==> src/rtl/comparator_serial_nbit.sv <==
// Sequential magnitude comparator: scans two WIDTH-bit operands MSB-first,
// STEP bits per clock, with optional early exit at the first differing chunk.
// Signed compares are reduced to unsigned ones by flipping both operand MSBs
// at capture time, so the scan datapath itself never knows about signedness.
module comparator_serial_nbit #(
   parameter int WIDTH      = 8,
   parameter int STEP       = 1,
   parameter int EARLY_EXIT = 1
) (
   input  logic             clk,
   input  logic             rst_n,
   input  logic             start,
   input  logic             signed_mode,
   input  logic [WIDTH-1:0] a,
   input  logic [WIDTH-1:0] b,
   output logic             busy,
   output logic             done,
   output logic             greater,
   output logic             less,
   output logic             equal
);

   localparam int N  = WIDTH / STEP;
   localparam int CW = (N > 1) ? $clog2(N) : 1;
   localparam logic [WIDTH-1:0] MSB_MASK = {1'b1, {(WIDTH-1){1'b0}}};
   localparam logic [CW-1:0]    LAST_IDX = CW'(N - 1);

   typedef enum logic [1:0] {
      S_IDLE    = 2'd0,
      S_COMPARE = 2'd1,
      S_DONE    = 2'd2
   } state_t;

   state_t           state_q, state_d;
   logic [WIDTH-1:0] a_sh_q, a_sh_d;
   logic [WIDTH-1:0] b_sh_q, b_sh_d;
   logic [CW-1:0]    idx_q, idx_d;
   logic             diff_seen_q, diff_seen_d;
   logic             diff_gt_q, diff_gt_d;
   logic             busy_q, busy_d;
   logic             done_q, done_d;
   logic             greater_q, greater_d;
   logic             less_q, less_d;
   logic             equal_q, equal_d;

   logic [STEP-1:0]  chunk_a_s;
   logic [STEP-1:0]  chunk_b_s;
   logic             chunk_differ_s;
   logic             chunk_gt_s;
   logic             decide_s;

   // Next-state, shift-register and result computation for the whole FSM.
   always_comb begin
      state_d        = state_q;
      a_sh_d         = a_sh_q;
      b_sh_d         = b_sh_q;
      idx_d          = idx_q;
      diff_seen_d    = diff_seen_q;
      diff_gt_d      = diff_gt_q;
      busy_d         = busy_q;
      done_d         = 1'b0;
      greater_d      = greater_q;
      less_d         = less_q;
      equal_d        = equal_q;
      decide_s       = 1'b0;
      chunk_a_s      = a_sh_q[WIDTH-1 -: STEP];
      chunk_b_s      = b_sh_q[WIDTH-1 -: STEP];
      chunk_differ_s = (chunk_a_s != chunk_b_s);
      chunk_gt_s     = (chunk_a_s > chunk_b_s);

      case (state_q)
         S_IDLE, S_DONE: begin
            if (start) begin
               // Flipping both MSBs maps two's-complement order onto unsigned order.
               a_sh_d      = signed_mode ? (a ^ MSB_MASK) : a;
               b_sh_d      = signed_mode ? (b ^ MSB_MASK) : b;
               idx_d       = '0;
               diff_seen_d = 1'b0;
               diff_gt_d   = 1'b0;
               busy_d      = 1'b1;
               state_d     = S_COMPARE;
            end else begin
               busy_d  = 1'b0;
               state_d = S_IDLE;
            end
         end
         S_COMPARE: begin
            decide_s = ((EARLY_EXIT != 0) && chunk_differ_s) || (idx_q == LAST_IDX);
            if (decide_s) begin
               busy_d  = 1'b0;
               done_d  = 1'b1;
               state_d = S_DONE;
               // The first differing chunk (recorded or current) decides the order.
               if (diff_seen_q) begin
                  greater_d = diff_gt_q;
                  less_d    = ~diff_gt_q;
                  equal_d   = 1'b0;
               end else if (chunk_differ_s) begin
                  greater_d = chunk_gt_s;
                  less_d    = ~chunk_gt_s;
                  equal_d   = 1'b0;
               end else begin
                  greater_d = 1'b0;
                  less_d    = 1'b0;
                  equal_d   = 1'b1;
               end
            end else begin
               a_sh_d = a_sh_q << STEP;
               b_sh_d = b_sh_q << STEP;
               idx_d  = idx_q + CW'(1);
               busy_d = 1'b1;
               if (chunk_differ_s && !diff_seen_q) begin
                  diff_seen_d = 1'b1;
                  diff_gt_d   = chunk_gt_s;
               end else begin
                  diff_seen_d = diff_seen_q;
                  diff_gt_d   = diff_gt_q;
               end
            end
         end
         default: begin
            busy_d  = 1'b0;
            state_d = S_IDLE;
         end
      endcase
   end

   // State and registered-output flops; reset abandons any compare in flight.
   always_ff @(posedge clk or negedge rst_n) begin
      if (!rst_n) begin
         state_q     <= S_IDLE;
         a_sh_q      <= '0;
         b_sh_q      <= '0;
         idx_q       <= '0;
         diff_seen_q <= 1'b0;
         diff_gt_q   <= 1'b0;
         busy_q      <= 1'b0;
         done_q      <= 1'b0;
         greater_q   <= 1'b0;
         less_q      <= 1'b0;
         equal_q     <= 1'b0;
      end else begin
         state_q     <= state_d;
         a_sh_q      <= a_sh_d;
         b_sh_q      <= b_sh_d;
         idx_q       <= idx_d;
         diff_seen_q <= diff_seen_d;
         diff_gt_q   <= diff_gt_d;
         busy_q      <= busy_d;
         done_q      <= done_d;
         greater_q   <= greater_d;
         less_q      <= less_d;
         equal_q     <= equal_d;
      end
   end

   assign busy    = busy_q;
   assign done    = done_q;
   assign greater = greater_q;
   assign less    = less_q;
   assign equal   = equal_q;

endmodule

==> config.mk <==
export PLATFORM = asap7
export DESIGN_NAME = comparator_serial_nbit
export DESIGN_NICKNAME = d
export VERILOG_FILES = /design/src/rtl/comparator_serial_nbit.sv
export SDC_FILE = /design/constraint.sdc
export NUM_CORES = 1
export LEC_CHECK = 0
export BUFFER_PORTS_ARGS = -buffer_cell BUFx2_ASAP7_75t_R
export CAP_MARGIN = 5
export CORE_MARGIN = 3
export CORE_UTILIZATION = 30
export CORNER = TC
export DETAILED_ROUTE_END_ITERATION = 16
export PLACE_DENSITY = 0.53
export SLEW_MARGIN = 20
export SYNTH_ARGS = -nofsm -noshare
export SYNTH_HDL_FRONTEND = slang
export SYNTH_SLANG_ARGS = --single-unit
==> constraint.sdc <==
# times in ps, capacitances in fF
create_clock -name clk -period 270 [get_ports clk]
set_input_delay 81 -clock clk [delete_from_list [all_inputs] [get_ports clk]]
set_output_delay 81 -clock clk [all_outputs]
set_load 2 [all_outputs]
==> results by group, run 1 <==
Power
  • Internal: around 400 uW
  • Cell Pwr Density: roughly 24000 mW/mm^2
  • Sw power: 273 uW
  • Clock share of power: 6.9%
  • Combinational share of power: around three fifths
  • Leakage: 0.0173 uW
  • Switching Fraction: between 40% and 50%
  • IR drop worst, VDD: around 6000 uV
  • Sequential share of power: between 30% and 40%

Clocking
  • Clock H-tree levels: 1
  • Later-pin clock latency in the skew report: between 50 and 60 ps
  • Longest Clk Path Bufs: 2
  • CTS tree: built
  • Setup Buffers After CTS: 0
  • Post-CTS Hold Buffers: 0
  • Cell chosen for the clock root: BUFx2
  • Sink Count: 28
  • CTS buffer count: 3
  • Clk pin slew, worst setup/hold paths: 44 ps
  • Post-CTS resize count: 0

Run status
  • Status: completed

Timing
  • Relative slew slack: about three fifths
  • Setup TNS: 0 ps
  • Final Cycle Share: 89.8%
  • Max-slew violations: 0
  • Fin crit period: around 240 ps
  • RSZ-0062 raised after global routing: false
  • Fmax: 4.12 GHz
  • Slew @ Worst Pin: approximately 130 ps
  • Hold Fails Final Rpt: 0
  • Skew final: 4.59 ps
  • Setup violations, final: 0
  • Final setup margin: 27.4 ps

Layout
  • Multi-input gate area: roughly 10 sq um
  • Synthesis-to-layout area growth: 23.4%
  • Most frequent cells in the layout: 28 x DFFASRHQNx1, 28 x TIEHIx1, 27 x BUFx2
  • Sequential cell area: about 11 sq um
  • Final #Nets: about 240
  • N_diodes: 0
  • # fillers: approximately 390
  • Finished Cell Area: 28.2 sq um
  • Share of layout cells above drive strength 1: just under 30%
  • Layout Cells excl Fill: ~280

Yosys
  • Post-synth ARST share: between 90% and 100%
  • Share of the synthesized area in the top cell type: 46.4%
  • Top cells by area, synth: DFFASRHQNx1 46%, OR3x1 8.8%, OAI21x1 6.6%
  • Cells after synthesis: around 160
  • Synthesized area per cell: around 0.14 sq um
  • Largest area contributor in the netlist: DFFASRHQNx1
  • Syn Std Cell Area: 22.9 sq um
  • Synth unique cells: 29
  • Predominant post-synthesis flop cell: DFFASRHQNx1
  • Sequential area share after synthesis: between 40% and 50%
  • Number of synthesized register bits: 28
  • Synth warn: 1

Floorplan
  • Initial core utilization: 31.4%
  • Die ar.: roughly 220 sq um
  • Die H: about 15 microns
  • Std-Cell Core Area: ~73 sq um
  • Row count: 31
  • Die width: 14.7 microns
  • # IOs: 25

Routing
  • DR pass1 iterations: 2
  • Final WL: between 400 and 500 microns
  • Initial drt markers: 60
  • Detail Route Antenna Nets: 0
  • Vias: 1601
  • Post-DR wirelength/cell: roughly 1.7 microns
  • Drt drc: 0
  • Via/cell ratio: approximately 5.7

Worst setup path
  • Worst setup SP type: flip-flop
  • FF-to-FF End: b_sh_q[3]$_DFFE_PN0P_
  • Crit-path leading delay family: simple AND/OR/NAND/NOR gates
  • Critical path class: reg -> reg
  • CP max stage delay: approximately 73 ps
  • Critical Path, Cell by Cell: XNOR2x1, AND4x2, NOR2x2, BUFx6f, OAI21x1
  • Reg2Reg Setup Slack: approximately 27 ps
  • Critical path's slowest cell: DFFASRHQNx1
  • RR Startpoint: a_sh_q[7]$_DFFE_PN0P_
  • Crit path buf inv count: 1
  • Crit. End Element: flip-flop
  • Critical Path RT: a little over 300 ps
  • Worst path arrival time: roughly 280 ps
  • Reg2Reg Depth: 5
  • Worst-path fanout max: 9

Global routing
  • M4 Use GR: a little over 2%
  • GR Util M2: just over 6%
  • Top Usage Layer GRT: M2
  • Vias in the first global route: 1488
  • Total global routing overflow: 0
  • M3 Usage GRT: 4.53%
  • Largest net degree at the start of global routing: 29
  • GR Util All Layers: 2.72%
  • First-pass GRT wire length: 760 microns

Placed design
  • Gpl congestion: between 0.5 and 0.6
  • Pre-CTS WS: approximately 12 ps
  • Detail Placement HPWL: ~350 microns
  • Placed Cells: 274
  • I/O Buffers: 24
  • Area after DPL: between 20 and 30 sq um

Run
  • Max Cap Violations: 0

Worst hold path
  • Hold crit path type: in -> async
[Yosys cell counts (2+ instances only)]
| library cell | n |
|---|---|
| AND2x2 | 4 |
| AND3x1 | 5 |
| AND4x1 | 2 |
| AO21x1 | 7 |
| AO32x1 | 7 |
| AOI211x1 | 2 |
| AOI21x1 | 3 |
| BUFx2 | 3 |
| BUFx3 | 3 |
| DFFASRHQNx1 | 28 |
| INVx1 | 26 |
| NAND2x1 | 2 |
| NOR2x1 | 4 |
| OA21x2 | 13 |
| OAI21x1 | 13 |
| OR3x1 | 23 |
| XNOR2x2 | 2 |
[sequential cells by signal, summed over array words and instances, names as in the netlist]
register	count
diff_seen_q	1
diff_gt_q	1
equal	1
done	1
greater	1
state_q	2
a_sh_q	8
b_sh_q	8
busy	1
less	1
idx_q	3
[power by group through the flow]
stage | clock network, uW | registers, uW | logic [uW]
floorplan | 0 | 219 | 347
global placement | 0 | 219 | 399
detailed placement | 0 | 219 | 398
CTS | 48.8 | 214 | 400
global route | 51.8 | 217 | 438
finish | 46.2 | 214 | 413
[per-layer routing]
| metal | vias up | routed length, microns |
|---|---|---|
| M3 | 92 | 195 |
| M5 | 0 | 10 |
| M1 | 628 | - |
| M6 | 0 | 0 |
| M7 | - | 0 |
| M4 | 6 | 74 |
| M2 | 875 | 191 |
[metrics by stage]
step	utilization, %	hold WS (ps)	total power [uW]
CTS	38.4	40.6	663
global route	38.8	38.2	707
global placement	38.1	62.5	618
detailed placement	38.1	62.5	617
finish	38.8	39.3	673
floorplan	-	59.7	566
[area by class of cell]
class	count	area share, %
Tie cell	28	4.34
Multi-Input combinational cell	96	36.1
Inverter	26	4.03
Clock buffer	3	0.775
Timing Repair Buffer	36	10.7
Sequential cell	28	37.6
Tap cell	62	6.41
[worst max-delay path by stage]
stage	cells after the start	slack, ps	end	from
floorplan	5	23	a_sh_q[1]$_DFFE_PN0P_	a_sh_q[7]$_DFFE_PN0P_
global placement	4	14	b_sh_q[0]$_DFFE_PN0P_	a_sh_q[7]$_DFFE_PN0P_
detailed placement	4	12	b_sh_q[0]$_DFFE_PN0P_	a_sh_q[7]$_DFFE_PN0P_
CTS	4	7	b_sh_q[0]$_DFFE_PN0P_	a_sh_q[7]$_DFFE_PN0P_
global route	5	18	a_sh_q[2]$_DFFE_PN0P_	a_sh_q[7]$_DFFE_PN0P_
finish	5	27	b_sh_q[3]$_DFFE_PN0P_	a_sh_q[7]$_DFFE_PN0P_
[cell families (layout without fill, tap and decap cells)]
family                    after synthesis  count (layout)  share of synthesized area, %
and+or+nand+nor                        46              46                          18.9
DFF                                    28              28                          46.4
AOI/OAI and AO/OA                      46              46                          22.8
buffers and inverters                  34              65                          8.86
xor gates and xnor gates                4               4                          2.87
other                                   1              28                         0.191
No activity file was read; power rests on OpenSTA's default activity.
==> inputs of run 2 (changes only) <==
--- a/config.mk
+++ b/config.mk
@@ -5,6 +5,7 @@
 export SDC_FILE = /design/constraint.sdc
 export NUM_CORES = 1
 export LEC_CHECK = 0
+export ABC_AREA = 1
 export BUFFER_PORTS_ARGS = -buffer_cell BUFx2_ASAP7_75t_R
 export CAP_MARGIN = 5
 export CORE_MARGIN = 3
==> results by group, run 2 <==
Global routing
  • Total global routing overflow: 0
  • First-pass GRT wire length: about 770 microns
  • Largest net degree at the start of global routing: 29
  • Vias in the first global route: roughly 1500
  • GR Util All Layers: under 10%

Timing
  • Hold Fails Final Rpt: 0
  • Fmax: a little under 4 GHz
  • Setup violations, final: 0
  • Relative slew slack: 57.5%
  • Skew final: 7.02 ps
  • Final Cycle Share: between 90 and 100%
  • Setup TNS: 0 ps
  • Fin crit period: between 200 and 300 ps
  • Final setup margin: 13.7 ps
  • Slew @ Worst Pin: 136 ps
  • Max-slew violations: 0
  • RSZ-0062 raised after global routing: false

Worst setup path
  • Reg2Reg Depth: 6
  • Crit. End Element: flip-flop
  • FF-to-FF End: a_sh_q[3]$_DFFE_PN0P_
  • RR Startpoint: b_sh_q[7]$_DFFE_PN0P_
  • Worst path arrival time: between 200 and 300 ps
  • Critical Path RT: about 310 ps
  • Critical path class: reg -> reg
  • Reg2Reg Setup Slack: approximately 14 ps
  • Worst-path fanout max: 19
  • Worst setup SP type: flip-flop

Clocking
  • Clock H-tree levels: 1
  • Sink Count: 28
  • CTS buffer count: 3
  • Cell chosen for the clock root: BUFx2
  • Post-CTS Hold Buffers: 0
  • Setup Buffers After CTS: 0
  • CTS tree: built
  • Longest Clk Path Bufs: 2
  • Post-CTS resize count: 0
  • Later-pin clock latency in the skew report: 55 ps
  • Clk pin slew, worst setup/hold paths: ~53 ps

Yosys
  • Synth unique cells: 22
  • Largest family of logic cells by synthesized area: simple AND/OR/NAND/NOR gates
  • Adder-Cell Fraction of Synth Area: 0%
  • Syn Std Cell Area: 25.2 sq um
  • Synthesized area per cell: between 0.1 and 0.15 sq um
  • Most common cell in the netlist: NAND2x1
  • Share of the synthesized area in the top cell type: a little over two fifths
  • Predominant post-synthesis flop cell: DFFASRHQNx1
  • Post-synth ARST share: 100%
  • XOR/XNOR share of the synthesized area: roughly 1.9%
  • Number of synthesized register bits: 28
  • Top cells by area, synth: DFFASRHQNx1 42%, OAI21x1 17%, NAND2x1 16%
  • Simple logic cell fraction of the synthesized area: between 20 and 30%
  • Compound-gate portion of the synthesized area: between 15 and 20%
  • Most frequent cells after synthesis: 47 x NAND2x1, 37 x OAI21x1, 28 x DFFASRHQNx1, 28 x INVx1, 11 x NOR2x1
  • Synth warn: 1
  • Sequential area share after synthesis: 42.1%
  • Cells after synthesis: approximately 180
  • Largest area contributor in the netlist: DFFASRHQNx1

Placed design
  • Pre-CTS WS: 21.4 ps
  • I/O Buffers: 24
  • Area after DPL: around 30 sq um
  • Gpl congestion: roughly 0.51
  • Detail Placement HPWL: roughly 340 microns

Power
  • Leakage: around 0.017 uW
  • Sw power: between 300 and 400 uW
  • Internal: ~340 uW
  • Combinational share of power: 60.5%
  • Cell Pwr Density: 22800 mW/mm^2
  • Power consumption: just under 700 uW
  • Switching Fraction: 50.4%
  • Clock share of power: 7.7%
  • IR drop worst, VDD: 4170 uV
  • Sequential share of power: a little under a third

Layout
  • Leading cell type in the layout, fill and taps excluded: NAND2x1
  • # fillers: 444
  • Post-Route Utilization: 37.0%
  • Share of layout cells above drive strength 1: approximately a fifth
  • N_diodes: 0
  • Most frequent cells in the layout: 47 x NAND2x1, 37 x OAI21x1, 28 x INVx1, 28 x DFFASRHQNx1, 28 x TIEHIx1
  • Synthesis-to-layout area growth: 19.4%
  • Final #Nets: 257
  • Finished Cell Area: 30.1 sq um
  • Largest regs: a_sh_q: 8 flops, b_sh_q: 8 flops, idx_q: 3 flops

Routing
  • Via/cell ratio: just over 5
  • Initial drt markers: 13
  • Drt drc: 0
  • M3 wire length: between 150 and 200 microns
  • Wl on M2: ~190 microns
  • Vias: 1521
  • Detail Route Antenna Nets: 0
  • Final WL: 448 microns
  • M4 Wirelength: approximately 38 microns
  • DR pass1 iterations: 2
  • Post-DR wirelength/cell: 1.48 microns

Floorplan
  • Die ar.: ~230 sq um
  • Die H: between 15 and 20 microns
  • Row count: 33
  • # IOs: 25
  • Std-Cell Core Area: between 80 and 90 sq um
  • Die width: approximately 15 microns
  • Initial core utilization: 31.0%

Worst hold path
  • Min-delay src: b[0]
  • Hold crit path type: in -> reg
  • Hold EP: b_sh_q[0]$_DFFE_PN0P_
  • Worst hold path depth: 3

Run
  • Max Cap Violations: 0

Run status
  • Status: completed
-- run 2: changes by cell type after synthesis, moves of 9 or more --
cell | before | now
OA21x2 | 13 | 0
NAND2x1 | 2 | 47
OR3x1 | 23 | 1
OAI21x1 | 13 | 37
NAND2x2 | 0 | 9
-- run 2: power groups by stage --
stage / clock, uW / sequential [uW] / combinational (uW)
global placement: 0 / 223 / 421
detailed placement: 0 / 223 / 423
floorplan: 0 / 221 / 386
finish: 52.9 / 218 / 415
CTS: 53.8 / 219 / 423
global route: 58.8 / 222 / 444
-- run 2: cell type report --
type | count | area, sq um | area share [%]
inverters | 29 | 1.28 | 4.26
flip-flops and latches | 28 | 10.6 | 35.3
clock buffers | 3 | 0.219 | 0.727
clock inverters | 1 | 0.0729 | 0.242
repair buffers | 31 | 2.48 | 8.24
multi-input cells | 116 | 12.3 | 40.8
well taps | 66 | 1.92 | 6.40
tie cells | 28 | 1.22 | 4.07
-- run 2: worst max path at each step --
| stage | to | slack [ps] | startpoint | cells after the start |
|---|---|---|---|---|
| 2_1_floorplan | a_sh_q[7]$_DFFE_PN0P_ | 27 | idx_q[1]$_DFFE_PN0P_ | 7 |
| 3_3_place_gp | a_sh_q[0]$_DFFE_PN0P_ | 24 | b_sh_q[7]$_DFFE_PN0P_ | 6 |
| 3_5_place_dp | b_sh_q[0]$_DFFE_PN0P_ | 21 | b_sh_q[7]$_DFFE_PN0P_ | 6 |
| 4_1_cts | a_sh_q[4]$_DFFE_PN0P_ | 15 | b_sh_q[7]$_DFFE_PN0P_ | 6 |
| 5_1_grt | b_sh_q[5]$_DFFE_PN0P_ | 7 | b_sh_q[7]$_DFFE_PN0P_ | 6 |
| 6_report | a_sh_q[3]$_DFFE_PN0P_ | 14 | b_sh_q[7]$_DFFE_PN0P_ | 6 |
-- run 2: worst max-delay path: stages (launching register included) --
cell	delay, ps
DFFASRHQNx1	78
XOR2x2	50
NOR2x2	20
AOI21x1	18
BUFx6f	31
NAND2x1	20
NAND2x2	13
-- run 2: logic make-up after synthesis --
group	Yosys count
buf+inv	37
other cells	1
compound gates	39
flops	28
simple gates	74
xor+xnor	3
-- run 2: through the flow --
stage | hold WS (ps) | std cells
global route | 34.9 | 302
CTS | 37.7 | 302
finish | 36.9 | 302
detailed placement | 57.0 | 298
global placement | 56.5 | 298
floorplan | 54.9 | 209
-- run 2: layer usage --
metal  global-route usage (%)  part of all wire, %  vias to the layer above
M1                          -                    -                      631
M2                       5.69                   43                      836
M3                       4.53                   44                       41
M4                       1.44                  8.5                       13
M5                       1.01                  4.9                        0
M6                          0                    0                        0
M7                          0                    0                        -
==> inputs of run 3 (changes only) <==
--- a/config.mk
+++ b/config.mk
@@ -12,7 +12,9 @@
 export CORE_UTILIZATION = 30
 export CORNER = TC
 export DETAILED_ROUTE_END_ITERATION = 16
+export GPL_ROUTABILITY_DRIVEN = 0
 export PLACE_DENSITY = 0.53
+export RECOVER_POWER = 100
 export SLEW_MARGIN = 20
 export SYNTH_ARGS = -nofsm -noshare
 export SYNTH_HDL_FRONTEND = slang
==> results by group, run 3 (synthesis results as in run 2) <==
Run status
  • Status: completed

Worst hold path
  • Hold crit path type: in -> reg

Floorplan
  • Die ar.: roughly 230 sq um
  • Initial core utilization: between 30% and 40%
  • Row count: 33
  • Die width: ~15 microns
  • Std-Cell Core Area: 81.3 sq um
  • # IOs: 25
  • Die H: 15.2 microns

Worst setup path
  • Worst-path fanout max: 19
  • Worst path arrival time: roughly 290 ps
  • Critical Path RT: just over 300 ps
  • Crit-path leading delay family: flip-flops
  • CP max stage delay: 78 ps
  • Worst setup SP type: flip-flop
  • Critical path class: reg -> reg
  • Critical path's slowest cell: DFFASRHQNx1
  • Crit. End Element: flip-flop
  • Critical Path, Cell by Cell: XOR2x2, NOR2x2, AOI21x1, BUFx6f, NAND2x1, NAND2x2
  • Crit path buf inv count: 1

Clocking
  • CTS tree: built
  • Clock H-tree levels: 1
  • Longest Clk Path Bufs: 2
  • Later-pin clock latency in the skew report: approximately 55 ps
  • Cell chosen for the clock root: BUFx2
  • Post-CTS resize count: 0
  • CTS buffer count: 3
  • Post-CTS Hold Buffers: 0
  • Setup Buffers After CTS: 0
  • Sink Count: 28
  • Clk pin slew, worst setup/hold paths: between 50 and 60 ps

Power
  • IR drop worst, VDD: roughly 4100 uV
  • Cell Pwr Density: 22800 mW/mm^2
  • Leakage: 0.0173 uW

Timing
  • Final Cycle Share: between 90 and 100%
  • Setup TNS: 0 ps
  • Fmax: between 3 and 4 GHz
  • RSZ-0062 raised after global routing: false
  • Skew final: 7.02 ps
  • Relative slew slack: 57.4%
  • Max-slew violations: 0
  • Hold Fails Final Rpt: 0
  • Fin crit period: approximately 260 ps
  • Setup violations, final: 0
  • Slew @ Worst Pin: between 100 and 150 ps

Routing
  • Via/cell ratio: 5.04
  • Drt drc: 0
  • Vias: approximately 1500
  • Post-DR wirelength/cell: between 1 and 1.5 microns
  • Initial drt markers: 13
  • Detail Route Antenna Nets: 0
  • Final WL: 448 microns
  • DR pass1 iterations: 2

Global routing
  • Total global routing overflow: 0
  • Largest net degree at the start of global routing: 29
  • Vias in the first global route: 1516
  • GR Util All Layers: under 10%
  • First-pass GRT wire length: ~770 microns

Placed design
  • Placed Cells: a little under 300
  • I/O Buffers: 24
  • Detail Placement HPWL: between 300 and 400 microns

Layout
  • Synthesis-to-layout area growth: 19.1%
  • Layout Cells excl Fill: 302
  • Largest regs: a_sh_q: 8 flops, b_sh_q: 8 flops, idx_q: 3 flops
  • N_diodes: 0
  • Share of layout cells above drive strength 1: approximately a fifth
  • Most frequent cells in the layout: 47 x NAND2x1, 37 x OAI21x1, 29 x BUFx2
  • Leading cell type in the layout, fill and taps excluded: NAND2x1
  • Final #Nets: 257

Run
  • Max Cap Violations: 0
-- run 3: cell count changes in the layout (fill, tap and decap cells not counted) --
| cell | previous run | this run |
|---|---|---|
| BUFx2 | 27 | 29 |
| BUFx3 | 5 | 4 |
| BUFx6f | 2 | 1 |
-- run 3: metal layers --
metal  vias to the layer above  global-route usage, %  wire length (microns)
M1                         631                      -                      -
M2                         836                   5.69                    191
M3                          41                   4.53                    195
M4                          13                   1.44                     38
M5                           0                   1.01                     22
M6                           0                      0                      0
M7                           -                      0                      0
-- run 3: final timing paths --
path	start	endpoint	slack [ps]	depth (start not counted)
worst max-delay path	b_sh_q[7]$_DFFE_PN0P_	a_sh_q[3]$_DFFE_PN0P_	13	6
worst min-delay path	b[0]	b_sh_q[0]$_DFFE_PN0P_	37	3
worst max register to register	b_sh_q[7]$_DFFE_PN0P_	a_sh_q[3]$_DFFE_PN0P_	13	6
worst min register to register	greater$_DFFE_PN0P_	greater$_DFFE_PN0P_	54	1
max in group asynchronous	rst_n	b_sh_q[5]$_DFFE_PN0P_	199	1
min in group asynchronous	rst_n	idx_q[0]$_DFFE_PN0P_	38	1
-- run 3: layout make-up --
cell class              count  area, sq um
clock buffers               3        0.219
clock inverters             1       0.0729
fillers                   444         51.3
inverters                  29         1.28
multi-input cells         116         12.3
flip-flops and latches     28         10.6
well taps                  66         1.92
tie cells                  28         1.22
repair buffers             31         2.39
-- run 3: metrics by stage --
stage	hold slack (ps)	area [sq um]	total power (uW)	setup WS (ps)	util (%)
finish	36.9	30.0	683	12.5	36.9
floorplan	54.9	26.4	607	26.9	-
CTS	37.7	30.1	696	14.9	37.0
global route	34.9	30.0	722	6.04	36.9
global placement	56.5	29.8	643	23.7	36.7
detailed placement	57.0	29.8	646	21.4	36.7
-- run 3: worst register-to-register path, stage by stage (launching register included) --
cell,delay [ps]
DFFASRHQNx1,78
XOR2x2,50
NOR2x2,21
AOI21x1,19
BUFx6f,31
NAND2x1,28
NAND2x2,13
-- run 3: power breakdown --
group / internal, uW / switching (uW)
registers: 182 / 36.1
clock network: 13.3 / 39.7
logic: 143 / 270
